`src/rtl/pwm_bank.sv`:
```
// pwm_bank: bank of independent double-buffered PWM channels with shared enable, sync and reset
module pwm_bank #(
  parameter int WIDTH    = 8,
  parameter int CHANNELS = 4
) (
  input  logic                        clk,
  input  logic                        srst,
  input  logic                        en,
  input  logic                        sync,
  input  logic [CHANNELS-1:0]         ld,
  input  logic [CHANNELS*WIDTH-1:0]   hi,
  input  logic [CHANNELS*WIDTH-1:0]   lo,
  output logic [CHANNELS-1:0]         pwm_o,
  output logic [CHANNELS-1:0]         per_o
);
  localparam logic [WIDTH:0] ONE = 1;
  for (genvar i = 0; i < CHANNELS; i++) begin : g_ch
    logic [WIDTH-1:0] r_sh_hi, r_sh_lo, r_ac_hi, r_ac_lo, w_sh_hi_nxt, w_sh_lo_nxt;
    logic [WIDTH:0]   r_cnt, w_per;
    logic             r_pend, r_pwm, r_per, w_bnd;
    // next shadow contents and period-boundary detect (zero-length period ends every cycle)
    always_comb begin
      w_sh_hi_nxt = ld[i] ? hi[i*WIDTH +: WIDTH] : r_sh_hi;
      w_sh_lo_nxt = ld[i] ? lo[i*WIDTH +: WIDTH] : r_sh_lo;
      w_per       = {1'b0, r_ac_hi} + {1'b0, r_ac_lo};
      w_bnd       = (w_per == '0) || (r_cnt == w_per - ONE);
    end
    // counter, double buffer and registered outputs; a load in a boundary cycle waits for the next boundary
    always_ff @(posedge clk) begin
      if (srst) begin
        r_sh_hi <= '0;
        r_sh_lo <= '0;
        r_ac_hi <= '0;
        r_ac_lo <= '0;
        r_cnt   <= '0;
        r_pend  <= 1'b0;
        r_pwm   <= 1'b0;
        r_per   <= 1'b0;
      end else begin
        r_sh_hi <= w_sh_hi_nxt;
        r_sh_lo <= w_sh_lo_nxt;
        r_pwm   <= en && (r_cnt < {1'b0, r_ac_hi});
        r_per   <= en && (r_cnt == '0);
        if (!en) begin
          r_cnt   <= '0;
          r_ac_hi <= w_sh_hi_nxt;
          r_ac_lo <= w_sh_lo_nxt;
          r_pend  <= 1'b0;
        end else if (sync) begin
          r_cnt  <= '0;
          r_pend <= ld[i];
          if (r_pend) begin
            r_ac_hi <= r_sh_hi;
            r_ac_lo <= r_sh_lo;
          end
        end else begin
          r_cnt <= w_bnd ? '0 : r_cnt + ONE;
          if (w_bnd && r_pend) begin
            r_ac_hi <= r_sh_hi;
            r_ac_lo <= r_sh_lo;
            r_pend  <= ld[i];
          end else begin
            r_pend <= r_pend | ld[i];
          end
        end
      end
    end
    assign pwm_o[i] = r_pwm;
    assign per_o[i] = r_per;
  end
endmodule

```
`config.mk`:
```
export PLATFORM = ihp-sg13g2
export DESIGN_NAME = pwm_bank
export DESIGN_NICKNAME = d
export VERILOG_FILES = /design/src/rtl/pwm_bank.sv
export SDC_FILE = /design/constraint.sdc
export NUM_CORES = 1
export LEC_CHECK = 0
export ABC_CLOCK_PERIOD_IN_PS = 2500
export BUFFER_PORTS_ARGS = -buffer_cell sg13g2_buf_4
export CORE_MARGIN = 18
export CORE_UTILIZATION = 63
export CTS_BUF_LIST = sg13g2_buf_4
export DETAILED_ROUTE_END_ITERATION = 16
export PLACE_DENSITY = 0.8
export SLEW_MARGIN = 20
export SYNTH_ARGS = -nofsm -noshare
export SYNTH_HDL_FRONTEND = slang
export SYNTH_SLANG_ARGS = --single-unit
```
`constraint.sdc`:
```
create_clock -name clk -period 2.5 [get_ports clk]
set_input_delay 0.5 -clock clk [delete_from_list [all_inputs] [get_ports clk]]
set_output_delay 0.5 -clock clk [all_outputs]
set_load 0.02 [all_outputs]
```
==> impl_results.md, run 1 <==
* CP Max Fanout at 6
* Rel. slew slack at 86.6%
* CP arrival at 2.66 ns
* Area of the multi-input gates at 11500 um^2
* Clock Skews at 0.0197 ns
* Core area at 34600 um^2
* FF+latch count, synth at 176
* Share of cells above drive strength 1 at 10.2%
* Post-route clock period utilization at 95.6%
* Hold Vio Cnt, Final at 0
* GPL Wtd Cong at 0.505
* Final min period at 2.39 ns
* WL per Instance at 21.8 um
* Main synth FF type: dfrbpq_1
* Vias at 10668
* Post-synthesis mux area share at 4.44%
* Max-cap violation count at 0
* Hpwl dp at 30700 um
* WP data required at 2.77 ns
* Mapped cell area at 22100 um^2
* Status: finished with violations
* DR WL Metal4 at 1800 um
* CTS HTree Levels at 5
* Final Cell Area at 24700 um^2
* Setup violations, final at 0
* Drt first pass iters at 4
* Post-synthesis compound-gate area fraction at 17.3%
* Total global routing overflow at 0
* Cell Rows at 49
* Die Ht at 223 um
* Post-synthesis cell type count at 38
* Worst Setup End Kind: register
* Measured slew at the worst slew-check pin at 0.335 ns
* Overall routing resource usage at 10.4%
* Worst Hold Class: register to register
* Clock-pin slew on the worst setup and hold paths at 0.05 ns
* PwrDens at 262 nW/um^2
* Failing checks: fanout limit
* VDD IR-drop max at 0.0102 V
* DR DRC count at 0
* First-pass GRT wire length at 64600 um
* Fin nets at 1867
* Full die area at 49800 um^2
* Final Core Density at 71.5%
* Post-Syn Instances at 1517
* IO Port Bufs at 79
* Top sig layer: Metal5
* Routed wl Metal3 at 15800 um
* Synth top area cells: dfrbpq_1, o21ai_1, xnor2_1
* Routed WL at 39500 um
* Post-synth top area share at 39.0%
* Routed Metal2 length at 21900 um
* Final cell count without fillers at 1809
* Post-DP Area at 23700 um^2
* ANT nets after route at 0
* Synth area leader: dfrbpq_1
* Fin. max-slew vios at 0
* Filler Cell Count at 1718
* Main combinational cell family by area after synthesis: simple AND/OR/NAND/NOR gates
* Clk Latency, worst-skew pair at 0.41 ns
* CTS max path bufs at 3
* Hold Worst Slack at 0.302 ns
* Leakage at 0.732 uW
* Count of warnings emitted by yosys at 1
* Number of global-route vias before repair at 10527
* CTS root buf: buf_4
* Number of vias per cell at 5.90
* Ant. Diodes at 0
* Initial antenna violation count at 0
* Hold_buf cts at 0
* Critical path type: register to register
* Post-synthesis simple-gate area fraction at 23.3%
* Post-synthesis xor/xnor area fraction at 6.70%
* Synthesis-to-finish area growth at 12.0%
* Placed insts at 1729
* DRT iter0 DRCs at 681
* Largest net degree at the start of global routing at 17
* CTS Buf Count at 49
* CP startpoint kind: register
* Mean Syn Cell Area at 14.6 um^2
* Max-fanout violation count at 1
* Post-synthesis sequential area ratio at 39.0%
* Fmax at 0.418 GHz
* Sink Count at 176
* Seq. cell area at 8640 um^2
* Die W at 223 um
* TAP cells at 0
* Io pins at 80
* CTS tree: built
* Starting density of the core at 63.9%
[per-layer routing]
layer	up-vias	GRT usage (%)
Metal1	5681	-
Metal3	312	15.1
Metal2	4671	27.6
Metal5	-	0
Metal4	4	0.305
[power breakdown]
part,total [uW],switching [uW],internal [uW]
Combinational,928,513,415
Sequential,4070,97.6,3970
Clock,1480,744,737
Total,6470,1350,5120
[cells in the final DEF, fill, tap and decap left out, types with 89 or more instances in the layout]
cell,netlist,final
dfrbpq_1,176,164
nor2_1,119,117
buf_1,94,104
tiehi,1,176
buf_4,31,130
o21ai_1,166,166
and2_1,114,114
a21oi_1,104,102
inv_1,73,89
nand2_1,117,117
[state kept, by name, indices dropped and copies added, names as in the netlist]
signal,count
g_ch.r_pend,4
g_ch.r_sh_lo,32
g_ch.r_cnt,36
g_ch.r_sh_hi,32
g_ch.r_pwm,4
g_ch.r_ac_hi,32
g_ch.r_ac_lo,32
g_ch.r_per,4
[synthesized netlist by cell type (17+ instances only)]
cell / n
o21ai_1: 166
a21o_1: 30
nand2_1: 117
nor3_1: 25
xnor2_1: 77
inv_1: 73
dfrbpq_1: 176
a22oi_1: 32
nand2b_1: 34
buf_2: 17
mux2_1: 54
a21oi_1: 104
nand4_1: 19
a221oi_1: 43
buf_1: 94
nor2_1: 119
xor2_1: 25
buf_4: 31
and3_1: 24
nand3_1: 43
and2_1: 114
[timing repair]
action,in CTS,in global routing
gates cloned,0,0
pin swaps,1,20
endpoints found under the setup margin,1,84
setup buffers,0,15
hold endpoints to repair,0,0
resized for setup,0,31
[worst max-delay path: stages, from the launching register on]
cell and delay (ns):
dfrbpq_2 0.22, a22oi_1 0.10, o21ai_1 0.19, buf_1 0.12, buf_1 0.09, a21oi_1 0.09, or3_1 0.17, a221oi_1 0.13
buf_2 0.14, mux2_1 0.17, mux2_1 0.12, a221oi_1 0.17, or2_1 0.15, buf_1 0.08, buf_1 0.10, a22oi_1 0.07
a21oi_1 0.11
[area by class of cell]
class | instances | area share (%)
inverter | 75 | 1.67
tie | 176 | 5.17
timing repair buffer | 206 | 8.64
clock inverter | 16 | 0.352
sequential | 176 | 35.0
clock buffer | 49 | 2.88
multi-input combinational | 1111 | 46.3
[stage by stage]
stage	setup TNS (ns)	setup slack (ns)	power, uW
6_report	0	0.110	6470
5_1_grt	-0.0310	-0.00962	6730
4_1_cts	0	0.00941	6460
3_5_place_dp	0	0.0291	5000
3_3_place_gp	0	0.135	4970
2_1_floorplan	0	0.390	4820
[logic make-up (layout without fill, tap and decap cells)]
logic type,count (synthesis),count (layout)
buffers and inverters,229,346
flip-flops,176,176
other,1,176
AND/OR/NAND/NOR,579,579
AO/OA/AOI/OAI,376,376
multiplexers,54,54
XOR/XNOR,102,102
[path summary, 6_finish.rpt]
path / start / slack [ns] / end / depth (start not counted)
min reg2reg: g_ch[2].r_sh_hi[3] / 0.30 / g_ch[2].r_ac_hi[3] / 2
min: g_ch[2].r_sh_hi[3] / 0.30 / g_ch[2].r_ac_hi[3] / 2
max reg2reg: g_ch[0].r_ac_hi[0] / 0.11 / g_ch[0].r_ac_hi[5] / 16
max: g_ch[0].r_ac_hi[0] / 0.11 / g_ch[0].r_ac_hi[5] / 16
Note: power is estimated with default switching activity, not from simulation.
==> run 2: changes to the inputs <==
CORE_UTILIZATION = 25   (was 63)
PLACE_DENSITY = 0.35   (was 0.8)
==> impl_results.md, run 2 (synthesis results as in run 1) <==
* CP startpoint kind: register
* Largest net degree at the start of global routing at 17
* Power share of the clock group at 23.1%
* Share of cells above drive strength 1 at 11.1%
* Cell Rows at 78
* CTS Buf Count at 49
* Comb pwr share at 14.8%
* Most common cell after layout, fill and taps aside: tiehi
* CP Max Fanout at 8
* Pre-CTS WS at -0.0111 ns
* Biggest register: g_ch.r_cnt
* Worst Setup End Kind: register
* Max-cap violation count at 0
* Clock Skews at 0.0130 ns
* Failing checks: fanout limit
* Hold Vio Cnt, Final at 0
* CP arrival at 2.64 ns
* Placed insts at 1747
* Fin. max-slew vios at 0
* Clk Latency, worst-skew pair at 0.47 ns
* Most frequent cells in the layout: tiehi, o21ai_1, dfrbpq_1
* Max-fanout violation count at 1
* Die Ht at 333 um
* CTS root buf: buf_4
* Critical path type: register to register
* WL per Instance at 25.1 um
* CTS max path bufs at 3
* Switch share at 21.4%
* Final cell count without fillers at 1840
* DRT iter0 DRCs at 421
* Hold_buf cts at 0
* WP data required at 2.84 ns
* Max reg flops at 36
* Total global routing overflow at 0
* Drt first pass iters at 4
* Worst Hold Class: input port to register
* Number of global-route vias before repair at 11111
* Core area at 87500 um^2
* Hpwl dp at 36400 um
* Initial antenna violation count at 0
* CTS tree: built
* IO Port Bufs at 79
* DR DRC count at 0
* PwrDens at 261 nW/um^2
* Number of vias per cell at 5.71
* ANT nets after route at 0
* TAP cells at 0
* Rel. slew slack at 80.4%
* GPL Wtd Cong at 0.473
* Vias at 10511
* Measured slew at the worst slew-check pin at 0.492 ns
* Clock-pin slew on the worst setup and hold paths at 0.05 ns
* Fmax at 0.435 GHz
* Starting density of the core at 25.3%
* First-pass GRT wire length at 73100 um
* Post-route clock period utilization at 92.0%
* Worst Setup Slack, final at 0.200 ns
* Die W at 333 um
* Filler Cell Count at 6078
* Internal at 5140 uW
* Sink Count at 176
* Io pins at 80
* Overall routing resource usage at 5.61%
* VDD IR-drop max at 0.00299 V
* Ant. Diodes at 0
* Final min period at 2.30 ns
* Setup violations, final at 0
* CTS HTree Levels at 5
* Full die area at 111000 um^2
* Final Core Density at 28.7%
* Routed WL at 46200 um
* Synthesis-to-finish area growth at 13.7%
* Status: finished with violations
* Psw at 1400 uW
* Fin nets at 1898
* Leakage at 3.97 uW
* Sequential power share at 62.0%
[run 2: changes by cell type in the layout (fill, tap and decap cells not counted), moves of 2 or more]
cell      before  now
buf_1        104  127
buf_4        130  138
dfrbpq_1     164  158
dfrbpq_2      12   18
buf_2         20   16
buf_8          1    5
nor4_1        11    9
nor4_2         3    5
[run 2: path summary, 6_finish.rpt]
check                       endpoint  cells after the start               start  slack [ns]
hold reg to reg   g_ch[2].r_ac_lo[1]                      2  g_ch[2].r_sh_lo[1]        0.31
hold / removal    g_ch[1].r_ac_lo[4]                      3                  en        0.29
setup / recovery  g_ch[1].r_ac_hi[7]                     15  g_ch[1].r_ac_hi[3]        0.20
setup reg to reg  g_ch[1].r_ac_hi[7]                     15  g_ch[1].r_ac_hi[3]        0.20
[run 2: critical path, stage by stage, from the launching register on]
cell      delay, ns
dfrbpq_2       0.23
and2_1         0.11
nand3b_1       0.12
or4_1          0.29
a21o_1         0.15
a221oi_1       0.14
buf_2          0.16
and3_1         0.13
a21o_1         0.08
a221oi_1       0.08
a221oi_1       0.16
buf_2          0.12
buf_4          0.11
buf_1          0.12
a21oi_1        0.08
a21oi_1        0.08
[run 2: power by group through the flow]
stage,Sequential (uW),Combinational [uW],Clock (uW)
5_1_grt,4070,1100,1730
2_1_floorplan,4040,775,0
6_report,4060,971,1510
3_3_place_gp,4110,950,0
4_1_cts,4060,953,1600
3_5_place_dp,4110,946,0
[run 2: stage by stage]
stage	hold WS, ns	TNS, ns	total power [uW]	area, um^2
3_3_place_gp	0.303	-0.0883	5060	23900
6_report	0.285	0	6550	25100
3_5_place_dp	0.301	-0.0111	5060	23900
2_1_floorplan	0.275	0	4820	23400
5_1_grt	0.211	-0.00398	6900	25100
4_1_cts	0.227	-0.000237	6610	24700
[run 2: cell type report]
class / count / area (um^2) / share of cell area, %
multi-input combinational: 1111 / 11500 / 45.8
sequential: 176 / 8650 / 34.5
timing repair buffer: 237 / 2480 / 9.86
tie: 176 / 1280 / 5.09
clock buffer: 49 / 711 / 2.83
inverter: 75 / 412 / 1.64
clock inverter: 16 / 87.1 / 0.347
[run 2: what timing repair did]
action | in CTS | in global routing
gates resized for setup | 2 | 50
endpoints found under the setup margin | 3 | 82
pin swaps | 4 | 37
setup buffers | 2 | 26
[run 2: routing by layer]
layer,up-vias,wire length (um),track usage [%]
Metal4,0,454,0
Metal1,5745,-,-
Metal2,4695,25200,13.7
Metal5,-,0,0
Metal3,71,20600,9.18
